File: src/rtl/pq_op_scheduler.sv
// Round-robin front end that serialises NUM_REQ requesters onto one systolic priority queue,
// issuing one single-cycle queue op at a time and pacing issue by the queue's settle time.
module pq_op_scheduler #(
  parameter int unsigned NUM_REQ    = 4,
  parameter int unsigned DATA_WIDTH = 16,
  parameter int unsigned ENQ_SETTLE = 2,
  parameter int unsigned DEQ_SETTLE = 3
) (
  input  logic                          i_CLK,
  input  logic                          i_RST,
  input  logic [NUM_REQ-1:0]            i_req_valid,
  input  logic [2*NUM_REQ-1:0]          i_req_op,
  input  logic [DATA_WIDTH*NUM_REQ-1:0] i_req_data,
  output logic [NUM_REQ-1:0]            o_req_ready,
  output logic                          o_rsp_valid,
  output logic [$clog2(NUM_REQ)-1:0]    o_rsp_id,
  output logic [DATA_WIDTH-1:0]         o_rsp_data,
  output logic [1:0]                    o_rsp_status,
  output logic                          o_q_wrt,
  output logic                          o_q_read,
  output logic [DATA_WIDTH-1:0]         o_q_data,
  input  logic                          i_q_full,
  input  logic                          i_q_empty,
  input  logic [DATA_WIDTH-1:0]         i_q_data
);

  localparam int unsigned IdW = $clog2(NUM_REQ);

  localparam logic [1:0] OpEnq  = 2'b00;
  localparam logic [1:0] OpDeq  = 2'b01;
  localparam logic [1:0] OpRepl = 2'b10;
  localparam logic [1:0] OpPeek = 2'b11;

  localparam logic [1:0] StatOk       = 2'b00;
  localparam logic [1:0] StatRejFull  = 2'b01;
  localparam logic [1:0] StatRejEmpty = 2'b10;

  typedef enum logic [1:0] {StIdle, StIssue, StSettle, StResp} state_e;

  state_e                state_q, state_d;
  logic [IdW-1:0]        rr_q, id_q, gnt_idx;
  logic                  gnt_found;
  logic [1:0]            op_q, status_q;
  logic [DATA_WIDTH-1:0] data_q, rsp_data_q, q_data_q;
  logic                  wrt_q, read_q;
  logic [7:0]            cnt_q;
  logic                  iss_wrt, iss_read;
  logic [1:0]            iss_status;
  logic [7:0]            iss_settle;

  // First valid requester at or after rr_q, searching cyclically.
  always_comb begin
    logic [IdW-1:0] cand;
    gnt_found = 1'b0;
    gnt_idx   = '0;
    cand      = '0;
    for (int unsigned i = 0; i < NUM_REQ; i++) begin
      cand = IdW'((32'(rr_q) + i) % NUM_REQ);
      if (!gnt_found && i_req_valid[cand]) begin
        gnt_found = 1'b1;
        gnt_idx   = cand;
      end
    end
  end

  always_comb begin
    iss_wrt    = 1'b0;
    iss_read   = 1'b0;
    iss_status = StatOk;
    iss_settle = '0;
    unique case (op_q)
      OpEnq: begin
        if (!i_q_full) begin
          iss_wrt    = 1'b1;
          iss_settle = 8'(ENQ_SETTLE);
        end else begin
          iss_status = StatRejFull;
        end
      end
      OpDeq: begin
        if (!i_q_empty) begin
          iss_read   = 1'b1;
          iss_settle = 8'(DEQ_SETTLE);
        end else begin
          iss_status = StatRejEmpty;
        end
      end
      OpRepl: begin
        if (!i_q_empty) begin
          iss_wrt    = 1'b1;
          iss_read   = 1'b1;
          iss_settle = 8'(ENQ_SETTLE);
        end else begin
          iss_status = StatRejEmpty;
        end
      end
      OpPeek: begin
        if (i_q_empty) iss_status = StatRejEmpty;
      end
    endcase
  end

  always_ff @(posedge i_CLK) begin
    if (i_RST) state_q <= StIdle;
    else       state_q <= state_d;
  end

  // Strobe-less ops pass through SETTLE with a zero count, so every response lands at
  // grant + 3 + settle.
  always_comb begin
    state_d = state_q;
    unique case (state_q)
      StIdle:   if (gnt_found) state_d = StIssue;
      StIssue:  state_d = StSettle;
      StSettle: if (cnt_q == 8'd0) state_d = StResp;
      StResp:   state_d = StIdle;
    endcase
  end

  always_comb begin
    o_req_ready = '0;
    if (state_q == StIdle && gnt_found) o_req_ready[gnt_idx] = 1'b1;
    o_rsp_valid = (state_q == StResp);
  end

  always_ff @(posedge i_CLK) begin
    if (i_RST) begin
      rr_q       <= '0;
      id_q       <= '0;
      op_q       <= OpEnq;
      data_q     <= '0;
      rsp_data_q <= '0;
      status_q   <= StatOk;
      q_data_q   <= '0;
      wrt_q      <= 1'b0;
      read_q     <= 1'b0;
      cnt_q      <= '0;
    end else begin
      wrt_q  <= (state_q == StIssue) && iss_wrt;
      read_q <= (state_q == StIssue) && iss_read;
      if (state_q == StIdle && gnt_found) begin
        op_q   <= i_req_op[32'(gnt_idx)*2 +: 2];
        data_q <= i_req_data[32'(gnt_idx)*DATA_WIDTH +: DATA_WIDTH];
        id_q   <= gnt_idx;
        rr_q   <= IdW'((32'(gnt_idx) + 32'd1) % NUM_REQ);
      end
      if (state_q == StIssue) begin
        rsp_data_q <= i_q_data;
        status_q   <= iss_status;
        cnt_q      <= iss_settle;
        if (iss_wrt) q_data_q <= data_q;
      end
      if (state_q == StSettle && cnt_q != 8'd0) cnt_q <= cnt_q - 8'd1;
    end
  end

  assign o_rsp_id     = id_q;
  assign o_rsp_data   = rsp_data_q;
  assign o_rsp_status = status_q;
  assign o_q_wrt      = wrt_q;
  assign o_q_read     = read_q;
  assign o_q_data     = q_data_q;

endmodule
File: config.mk
export PLATFORM = asap7
export DESIGN_NAME = pq_op_scheduler
export DESIGN_NICKNAME = d
export VERILOG_FILES = /design/src/rtl/pq_op_scheduler.sv
export SDC_FILE = /design/constraint.sdc
export NUM_CORES = 1
export LEC_CHECK = 0
export BUFFER_PORTS_ARGS = -buffer_cell BUFx2_ASAP7_75t_R
export CAP_MARGIN = 20
export CORE_UTILIZATION = 45
export CORNER = BC
export DETAILED_ROUTE_END_ITERATION = 8
export GPL_TIMING_DRIVEN = 0
export HOLD_SLACK_MARGIN = 15.0
export PLACE_DENSITY_LB_ADDON = 0.25
export SYNTH_ARGS = -nofsm -noshare
export SYNTH_HDL_FRONTEND = slang
export SYNTH_SLANG_ARGS = --single-unit
export TNS_END_PERCENT = 1
File: constraint.sdc
# times in ps, capacitances in fF
create_clock -name i_CLK -period 181 [get_ports i_CLK]
set_input_delay 9.05 -clock i_CLK [delete_from_list [all_inputs] [get_ports i_CLK]]
set_output_delay 9.05 -clock i_CLK [all_outputs]
set_load 5 [all_outputs]
---- Word level (Yosys, flattened, before mapping) ----
Cells that the tools add are included.
storage, ports and cells
  register bits after elaboration ......... 68
  word-level logic and storage cells ...... 87
  output and inout bits ................... 43
  input bits .............................. 96
operators by class
  order comparisons ....................... 6
  mux-type cells .......................... 35
  $add $sub $neg .......................... 5
  reduce and logical (&&, ||, !) cells .... 20
  shift operators ......................... 2
  equal/unequal tests ..................... 8
operators by type and width
  cell                   count
  $shiftx A64 B7 Y16     1
  $mux W2                10
  $mux W8                2
  $lt A2 B3 Y1 const B   5
  $mux W1                13
  $bmux W1 S2            4
  $eq A2 B2 Y1 const B   4
  $logic_and A1 B1 Y1    8
  $logic_not A8 Y1       1
  $pmux W2 S4            1
  $reduce_bool A8 Y1     1
  $shiftx A8 B4 Y2       1
  $sub A8 B1 Y8 const B  1
  $pmux W2 S3            1
  $add A2 B1 Y2 const B  2
  $add A2 B2 Y2 const B  2
  $eq A2 B1 Y1 const B   2
  $logic_not A2 Y1       2
  $mux W4                1
  $ne A2 B2 Y1 const B   2
  $pmux W2 S2            1
  $reduce_and A2 Y1      2
  $logic_not A1 Y1       3
  $reduce_or A3 Y1       1
  other kinds (5)        5

---- Depth between registers and ports, before layout ----
Gate-level depths: netlist of run 1.
  depth in word-level cells ............... 17
  gate-level depth with buffers ........... 8
  mapped depth without buffers ............ 5

---- Least setup slack after synthesis of run 1 ----
OpenSTA, ideal clock, no wires.
  path type ............................... reg-to-reg
  start point ............................. register cnt_q[1]
  end point ............................... register cnt_q[7]
  period minus slack after synthesis ...... 198.1 ps
  path slack .............................. -17.1 ps
  cell stages (with the launch flop) ...... 6
  required time ........................... 165.6 ps
  arrival time ............................ 182.7 ps
  path buffers ............................ 0
  library setup time ...................... 15.4 ps
  path through ............................ DFFHQNx1 > AND5x1 > AOI211x1 > AND3x1 > NAND2x1 > AND4x1
between the ends
  cells in the longest elaborated chain, start to end .. 3
  elaborated cells on any way between the ends .. 5
  those cells by class .................... 1 x add/sub; 1 x mux; 3 x reduce/logical
RTL lines
  item                                                                   line  RTL
  start, declared                                                        46    logic [7:0] cnt_q;
  start signal, assigned                                                 150   cnt_q <= iss_settle;
  start signal, assigned                                                 153   if (state_q == StSettle && cnt_q != 8'd0) cnt_q <= cnt_q - 8'd1;
  parallel branches: the longest is 3 deep, another holds $sub A8 B1 Y8  n/a
Parallel ways; which one is timed is not known.
A chain may end at the register's enable or synchronous reset.

---- Worst setup path after layout of run 1 ----
  start point ............................. register rr_q[1]
  end point ............................... output o_req_ready[1]
between the ends
  cells in the longest elaborated chain, start to end .. 17
  elaborated cells on any way between the ends .. 32
  those cells by class .................... 3 x add/sub; 2 x order compare; 19 x mux; 8 x reduce/logical
RTL lines
  item                                                                   line  RTL
  start, declared                                                        41    logic [IdW-1:0] rr_q, id_q, gnt_idx;
  start signal, assigned                                                 145   rr_q <= IdW'((32'(gnt_idx) + 32'd1) % NUM_REQ);
  parallel branches: the longest is 16 deep, another holds $lt A2 B3 Y1  n/a
  $mux W4 *                                                              122   if (state_q == StIdle && gnt_found) o_req_ready[gnt_idx] = 1'b1;
  end, declared                                                          14    output logic [NUM_REQ-1:0] o_req_ready,
Mark *: on every way between the ends. The select of a mux whose other input is x is not followed.

==> summary.txt, run 1 <==
Outcome - finished, violations left
Failing checks - negative setup slack
IO Pins - 139
H-tree levels - 3
Via density - 6.77
Final setup viols - 30
Critical Path Source - rr_q[1]$_SDFFE_PP0P_
Bufs on Longest Clock Path - 2
Port Buf Inserts - 138
# diodes - 0
Reg-to-reg critical path startpoint - rr_q[1]$_SDFFE_PP0P_
Num CTS Buffers - 9
Max frequency - 4.46 GHz
Detailed Route Iter0 Violations - 125
Layout net count - 898
First drt pass iteration count - 4
Wire length per cell - 1.86 µm
Clk_skew - 2.53 ps
Critical path arrival - 215 ps
Vias in the first global route - 5,895
Commonest non-fill, non-tap cell in the layout - BUFx2
Global route overflow - 0
Leakage - 55.4 nW
Critical R2R Capture - data_q[13]$_SDFFE_PP0P_
Hold depth - 5
Global-route wire length before repair - 2650 µm
DRC - 0
Fin Setup TNS - -619 ps
Syn. warnings - 1
Final Wtd Congestion - 0.555
Standard-cell row count - 43
Worst Setup EP - o_req_ready[1]
Die area - 193 µm²
Slew HR - 0.743
Clk Latency, worst-skew pair - 46 ps
Final Power - 2.44 mW
Max_cap viols - 0
Largest net degree at the start of global routing - 12
CTS sink cnt - 68
Worst Reg-to-Reg Cells - 8
Clock Tree Root - BUFx4
FF+latch count, synth - 68
Post-Synthesis Net Count - 594
Die H - 13.9 µm
Commonest cells after routing, fill and taps aside - BUFx2 (308), OA211x2 (76), INVx1 (73)
Starting Density - 0.464
Req. time, crit path - 172 ps
PwrDens - 27,000 mW/mm²
Reg2reg setup slack - -28 ps
Share of cells above drive strength 1 - 0.638
CP max FO - 4
Crit share post-route - 1.24
Peak supply drop - 0.00810 V
Slew Viols, Final - 0
Final HPWL DP - 1180 µm
Syn Inst Count - 498
Final WS setup - -43.2 ps
CTS tree - built
Yosys cell types - 28
DIE WIDTH - 13.9 µm
Worst Setup Start Kind - register
GR Util All Layers - 0.103
WS Path Type - register to primary output
Worst setup EP type - primary output
Detail Route Antenna Nets - 0
Vias - 6,046
RSZ-0062 raised after global routing - yes
Worst Hold Class - primary input to register
Worst Tran Pin Value - 82.2 ps
Synth Flop Type - DFFHQNx1
Sequential element share of the synthesized area - 0.311
Drt total wl - 1660 µm
Filler cells - 696
Layout area overhead - 41.9%
Area of the core - 137 µm²
Clock Pin Slew Worst Setup and Hold Paths - 18 ps
Synthesized area - 63.7 µm²
Post-synth ARST share - 0
Syn Area/Cell - 0.128 µm²
Final Hold Vio Count - 0
Min cycle time layout - 224 ps
==> repair_timing <==
action	4_1_cts	5_1_grt
hold buffers	139	8
endpoints found under the setup margin	43	39
gates resized for setup	23	15
pin swaps	14	9
setup buffers	6	4
endpoints found under the hold margin	44	7
==> per-layer routing <==
layer	GRT usage	routed length, µm	vias to the layer above	part of all wire
M6	0	0	0	0
M1	-	-	2432	-
M7	0	0	-	0
M3	0.221	830	409	0.50
M5	0.0409	81	0	0.049
M4	0.0271	157	85	0.094
M2	0.212	593	3120	0.36
==> cell type report <==
class                   instances  area [µm²]  share of cell area
multi-input cells             310        37.4               0.414
repair buffers                295        21.8               0.242
flip-flops and latches         68        19.9               0.220
plain buffers                  44        3.81              0.0421
inverters                      74        3.28              0.0363
well taps                      86        2.51              0.0278
clock buffers                  13        1.39              0.0153
clock inverters                 3       0.219             0.00242
==> critical path, stage by stage, from the launching register on <==
cell and delay [ps]:
DFFHQNx1 39, BUFx6f 17, AND2x4 14, AO21x1 18, AO221x1 28, OR2x2 24, NOR2x1 9, BUFx3 17
==> flip-flops by register name (all words and copies together) (netlist names) <==
| register | flops |
|---|---|
| o_q_wrt | 1 |
| o_q_read | 1 |
| o_q_data | 16 |
| cnt_q | 8 |
| state_q | 2 |
| op_q | 2 |
| o_rsp_data | 16 |
| data_q | 16 |
| o_rsp_status | 2 |
| o_rsp_id | 2 |
| rr_q | 2 |
==> synth_stat cells, drive strengths merged (3+ instances only) <==
master / n / area (µm²)
AND3: 28 / 2.45
NOR2: 5 / 0.437
AOI21: 7 / 0.816
AO21: 44 / 3.85
OR3: 20 / 1.76
BUF: 46 / 3.59
OA21: 3 / 0.306
OA211: 76 / 8.86
NAND2: 9 / 0.787
INV: 74 / 3.24
AND4: 3 / 0.306
OA31: 36 / 7.87
OR4: 3 / 0.306
AND2: 27 / 2.42
DFFHQN: 68 / 19.8
AO221: 19 / 2.77
AO22: 18 / 2.36
==> where the power goes <==
| group | internal, mW | leakage [nW] | switching [mW] | total, mW |
|---|---|---|---|---|
| Combinational | 0.612 | 43.0 | 0.629 | 1.24 |
| Clock | 0.180 | 1.18 | 0.204 | 0.384 |
| Sequential | 0.768 | 11.2 | 0.0495 | 0.817 |
| Total | 1.56 | 55.4 | 0.882 | 2.44 |
==> worst min-delay path by stage <==
stage,from,slack [ps],end
floorplan,i_q_empty,13,o_q_read$_SDFF_PP0_
global placement,i_q_empty,26,o_q_read$_SDFF_PP0_
detailed placement,i_q_empty,26,o_q_read$_SDFF_PP0_
CTS,i_req_data[25],15,data_q[9]$_SDFFE_PP0P_
global route,i_req_data[36],15,data_q[4]$_SDFFE_PP0P_
finish,i_req_data[35],16,data_q[3]$_SDFFE_PP0P_
==> kinds of logic (layout without fill, tap and decap cells) <==
group                  count (synthesis)  in the layout  synth area share
AO/OA/AOI/OAI                        209            209             0.437
XOR/XNOR                               2              2           0.00504
buffers and inverters                120            429             0.107
flip-flops                            68             68             0.311
AND/OR/NAND/NOR                       99             99             0.139
==> stage by stage <==
stage,cells,util,setup WS [ps],area (µm²),hold slack [ps]
after global routing,893,0.658,-51.3,90.3,15.3
after global placement,722,0.557,-24.0,76.5,25.7
after floorplan,498,-,-11.7,63.9,12.7
after CTS,883,0.650,-50.7,89.2,15.0
after detailed placement,722,0.557,-26.7,76.5,26.1
final,893,0.658,-43.2,90.3,15.9
(Power assumes the default switching activity.)
==> run 2, diff against run 1 <==
REMOVE_ABC_BUFFERS = 1   (was default)
==> summary.txt, run 2 (same netlist as run 1, synthesis figures left out) <==
Final std cells w/o fill - 841
Worst Hold Class - primary input to register
Layout Utilization - 0.635
M2 WL - 603 µm
Final Power - 2.52 mW
Port Buf Inserts - 138
Outcome - finished, violations left
PwrDens - 28,900 mW/mm²
Drt total wl - 1680 µm
Reg2reg setup slack - -44 ps
Max frequency - 4.43 GHz
# diodes - 0
Share of cells above drive strength 1 - 0.620
Slew HR - 0.430
Routed length on M3 - 810 µm
CTS sink cnt - 68
Standard-cell row count - 43
H-tree levels - 3
Internal Power - 1.65 mW
Vias in the first global route - 5,680
Bufs on Longest Clock Path - 2
Final Wtd Congestion - 0.561
Final WS setup - -44.7 ps
DIE WIDTH - 13.9 µm
Final Hold Vio Count - 0
Reg-to-reg critical path startpoint - rr_q[1]$_SDFFE_PP0P_
Peak supply drop - 0.0106 V
Commonest non-fill, non-tap cell in the layout - BUFx2
Req. time, crit path - 172 ps
Clk_skew - 3.47 ps
Layout net count - 847
Commonest cells after routing, fill and taps aside - BUFx2 (261), OA211x2 (76), INVx1 (71)
Min cycle time layout - 226 ps
Worst Setup Start Kind - register
Global-route wire length before repair - 2690 µm
Fin Setup TNS - -1121 ps
CTS tree - built
Starting Density - 0.464
Clk pwr share - 0.206
GR Util All Layers - 0.106
Worst Hold End - data_q[15]$_SDFFE_PP0P_
Crit share post-route - 1.25
Vias - 5,944
WS Path Type - register to primary output
NetSw - 0.878 mW
Sw frac - 0.348
Die area - 193 µm²
DP Cell Count - 676
Area of the core - 137 µm²
Clock Tree Root - BUFx4
Die H - 13.9 µm
Critical R2R Capture - data_q[5]$_SDFFE_PP0P_
Clk Latency, worst-skew pair - 47 ps
Critical path arrival - 217 ps
Post-DP Area - 72.6 µm²
IO Pins - 139
Max_cap viols - 0
Worst setup EP type - primary output
Failing checks - negative setup slack
Combinational Power Share - 0.466
Clock Pin Slew Worst Setup and Hold Paths - 18 ps
Routed wl M4 - 190 µm
RSZ-0062 raised after global routing - yes
Hold path startpoint - i_req_data[15]
Post-route cell area - 87.2 µm²
DRC - 0
CP max FO - 5
Slew Viols, Final - 0
Top Layer Used - M5
First drt pass iteration count - 4
Leakage - 53.5 nW
Detail Route Antenna Nets - 0
Wire length per cell - 2.00 µm
Final setup viols - 47
Sequential power share - 0.328
Via density - 7.07
Num CTS Buffers - 9
Layout area overhead - 37.1%
Largest net degree at the start of global routing - 44
Hold depth - 5
Worst Reg-to-Reg Cells - 7
Worst Tran Pin Value - 182 ps
Detailed Route Iter0 Violations - 142
Global route overflow - 0
Final HPWL DP - 1070 µm
[run 2: changes by cell type in the layout (fill, tap and decap cells not counted), moves of 2 or more]
cell / before / now
INVx3: 3 / 1
AO22x2: 5 / 2
BUFx12: 0 / 3
BUFx6f: 7 / 3
INVx1: 73 / 71
BUFx4f: 6 / 3
DFFHQNx1: 65 / 61
DFFHQNx2: 3 / 6
BUFx3: 22 / 18
BUFx2: 308 / 261
AO221x2: 0 / 2
AO22x1: 13 / 16
INVx2: 0 / 3
[run 2: how the worst max path moves through the flow]
stage	cells after the start	endpoint	startpoint	slack, ps
final	6	o_req_ready[1]	rr_q[1]$_SDFFE_PP0P_	-45
after global routing	6	o_req_ready[3]	rr_q[1]$_SDFFE_PP0P_	-51
after CTS	6	o_req_ready[3]	rr_q[1]$_SDFFE_PP0P_	-43
after detailed placement	5	rr_q[0]$_SDFFE_PP0P_	rr_q[1]$_SDFFE_PP0P_	-156
after global placement	5	rr_q[0]$_SDFFE_PP0P_	rr_q[1]$_SDFFE_PP0P_	-153
after floorplan	5	rr_q[0]$_SDFFE_PP0P_	rr_q[1]$_SDFFE_PP0P_	-120
[run 2: area by class of cell]
class / instances / area, µm²
Fill cell: 688 / 50.1
Multi-Input combinational cell: 314 / 38.0
Timing Repair Buffer: 284 / 21.3
Sequential cell: 68 / 19.9
Inverter: 74 / 3.28
Tap cell: 86 / 2.51
Clock buffer: 14 / 2.17
Clock inverter: 1 / 0.0729
[run 2: critical path, cell delays in order, from the launching register on]
cell and delay [ps]:
DFFHQNx3 58, BUFx6f 19, AO21x1 17, AO221x2 27, OR2x2 21, NOR2x1 8, BUFx3 17
[run 2: metrics by stage]
step | setup slack (ps) | hold WS (ps)
after global routing | -51.1 | 15.0
final | -44.7 | 16.2
after floorplan | -120 | 3.78
after global placement | -153 | 26.0
after detailed placement | -156 | 25.5
after CTS | -43.3 | 15.0
[run 2: metal layers]
| metal | up-vias | track usage |
|---|---|---|
| M2 | 3110 | 0.223 |
| M7 | - | 0 |
| M1 | 2339 | - |
| M5 | 0 | 0.0385 |
| M3 | 419 | 0.219 |
| M6 | 0 | 0 |
| M4 | 76 | 0.0380 |
[run 2: power by group through the flow]
| stage | clock network (mW) | logic, mW | registers (mW) |
|---|---|---|---|
| floorplan | 0 | 0.763 | 0.870 |
| global placement | 0 | 0.963 | 0.880 |
| detailed placement | 0 | 0.972 | 0.881 |
| CTS | 0.523 | 1.17 | 0.827 |
| global route | 0.541 | 1.22 | 0.833 |
| finish | 0.520 | 1.18 | 0.828 |
[run 2: repair_timing]
action                                 CTS  global route
cloned                                   4             0
setup buffers                           18             1
pin swaps                               12            11
hold buffers                           125             2
gates resized for setup                 24             5
setup endpoints to repair               71            47
endpoints found under the hold margin   45             2
==> run 3, diff against run 2 <==
--- a/config.mk
+++ b/config.mk
@@ -16,2 +16,3 @@
 export REMOVE_ABC_BUFFERS = 1
+export SETUP_SLACK_MARGIN = 50.0
 export SYNTH_ARGS = -nofsm -noshare
==> constraint.sdc (replaced) <==
# times in ps, capacitances in fF
create_clock -name i_CLK -period 181 [get_ports i_CLK]
set_input_delay 36.2 -clock i_CLK [delete_from_list [all_inputs] [get_ports i_CLK]]
set_output_delay 36.2 -clock i_CLK [all_outputs]
set_load 5 [all_outputs]
==> summary.txt, run 3 (same netlist as run 1, synthesis figures left out) <==
Layout Utilization - 0.574
Drt total wl - 1520 µm
Worst Hold Class - primary input to register
Peak supply drop - 0.0100 V
Outcome - finished, violations left
H-tree levels - 3
Vias in the first global route - 5,077
Crit. path cell count - 6
Slew Viols, Final - 0
Reg2reg setup slack - -49 ps
Area of the core - 137 µm²
DP Cell Count - 676
Layout net count - 722
Bufs on Longest Clock Path - 2
Clk Latency, worst-skew pair - 47 ps
Clk pwr share - 0.210
Detailed Route Iter0 Violations - 105
Die area - 193 µm²
Worst Setup EP - o_req_ready[1]
Max incr delay on CP - 58 ps
Worst setup EP type - primary output
Failing checks - negative setup slack
Max_cap viols - 0
Reg-to-reg critical path startpoint - rr_q[1]$_SDFFE_PP0P_
Final Hold Vio Count - 0
Largest net degree at the start of global routing - 44
Critical path arrival - 216 ps
# diodes - 0
NetSw - 0.858 mW
WS Path Type - register to primary output
Worst Tran Pin Value - 95.3 ps
Final WS setup - -71.0 ps
Via density - 7.42
Min cycle time layout - 252 ps
DIE WIDTH - 13.9 µm
Standard-cell row count - 43
Starting Density - 0.464
Worst Setup Start Kind - register
DRC - 0
Final setup viols - 47
CTS sink cnt - 68
Crit share post-route - 1.39
Sequential power share - 0.334
Hold WS - 18.6 ps
Critical Path Source - rr_q[1]$_SDFFE_PP0P_
Filler cells - 730
Layout area overhead - 23.8%
CTS tree - built
CP max FO - 5
Final Power - 2.48 mW
Critical path's top delay family - flip-flops
Slowest cell on crit path - DFFHQNx3
Wire length per cell - 2.12 µm
Port Buf Inserts - 138
Leakage - 49.2 nW
RSZ-0062 raised after global routing - yes
Place WS - -195 ps
PwrDens - 31,500 mW/mm²
Combinational Power Share - 0.456
Slew HR - 0.702
Clock Tree Root - BUFx4
First drt pass iteration count - 4
Clock Pin Slew Worst Setup and Hold Paths - 18 ps
Critical R2R Capture - data_q[10]$_SDFFE_PP0P_
Internal Power - 1.62 mW
IO Pins - 139
Worst Reg-to-Reg Cells - 6
Die H - 13.9 µm
GR Util All Layers - 0.0950
Share of cells above drive strength 1 - 0.548
Detail Route Antenna Nets - 0
Crit path buf inv count - 2
Vias - 5,310
Clk_skew - 3.20 ps
Num CTS Buffers - 9
Commonest cells after routing, fill and taps aside - BUFx2 (98), OA211x2 (76), INVx1 (68)
CP cell instances - BUFx6f -> AO21x1 -> AO221x2 -> OR2x2 -> NOR2x1 -> BUFx3
Final std cells w/o fill - 716
Final HPWL DP - 1070 µm
Global-route wire length before repair - 2400 µm
Final Wtd Congestion - 0.561
Max frequency - 3.97 GHz
Req. time, crit path - 145 ps
Commonest non-fill, non-tap cell in the layout - BUFx2
Global route overflow - 0
Sw frac - 0.346
==> run 3: cell types whose count changed in the layout (fill, tap and decap cells not counted), sizes merged <==
cell  before  now
BUF      298  174
OA21       4    3
==> run 3: worst min-delay path by stage <==
stage	startpoint	endpoint	cells after the start
floorplan	i_RST	cnt_q[4]$_SDFFE_PP0P_	1
global placement	cnt_q[7]$_SDFFE_PP0P_	cnt_q[7]$_SDFFE_PP0P_	2
detailed placement	cnt_q[7]$_SDFFE_PP0P_	cnt_q[7]$_SDFFE_PP0P_	2
CTS	i_q_empty	o_rsp_status[1]$_SDFFE_PP0P_	4
global route	i_req_data[9]	data_q[9]$_SDFFE_PP0P_	3
finish	i_req_op[0]	op_q[0]$_SDFFE_PP0P_	3
==> run 3: routing by layer <==
metal | vias up | global-route usage | wire [µm]
M1 | 2087 | - | -
M2 | 2832 | 0.206 | 575
M3 | 325 | 0.186 | 708
M4 | 66 | 0.0402 | 165
M5 | 0 | 0.0334 | 65
M6 | 0 | 0 | 0
M7 | - | 0 | 0
==> run 3: tightest hold or removal path, delay by kind of cell <==
| kind | cells | cell delay [ps] |
|---|---|---|
| compound gates | 2 | 31 |
| buf+inv | 1 | 10 |
==> run 3: metrics by stage <==
stage | setup TNS, ps | cell area [µm²]
after CTS | -1197 | 78.8
final | -1305 | 78.8
after detailed placement | -7165 | 72.6
after global placement | -7092 | 72.6
after floorplan | -4590 | 60.1
after global routing | -1564 | 78.8
==> run 3: final cells by class <==
class                      count  area (µm²)  share of cell area
clock inverter                 1      0.0729            0.000925
inverter                      74        3.34              0.0424
multi-input combinational    313        38.0               0.482
timing repair buffer         160        12.8               0.162
sequential                    68        19.9               0.253
clock buffer                  14        2.17              0.0276
tap                           86        2.51              0.0318
==> run 3: repair_timing <==
action / CTS / global route
endpoints found under the hold margin: 7 / 0
resized for setup: 72 / 1
endpoints found under the setup margin: 111 / 109
hold buffers: 4 / 0
pin swaps: 22 / 13
cloned: 3 / 0
setup buffers: 18 / 0
==> run 3: power groups by stage <==
stage | combinational [mW] | clock [mW] | sequential (mW)
floorplan | 0.763 | 0 | 0.870
detailed placement | 0.972 | 0 | 0.881
global route | 1.18 | 0.539 | 0.834
global placement | 0.963 | 0 | 0.880
CTS | 1.13 | 0.523 | 0.829
finish | 1.13 | 0.520 | 0.829
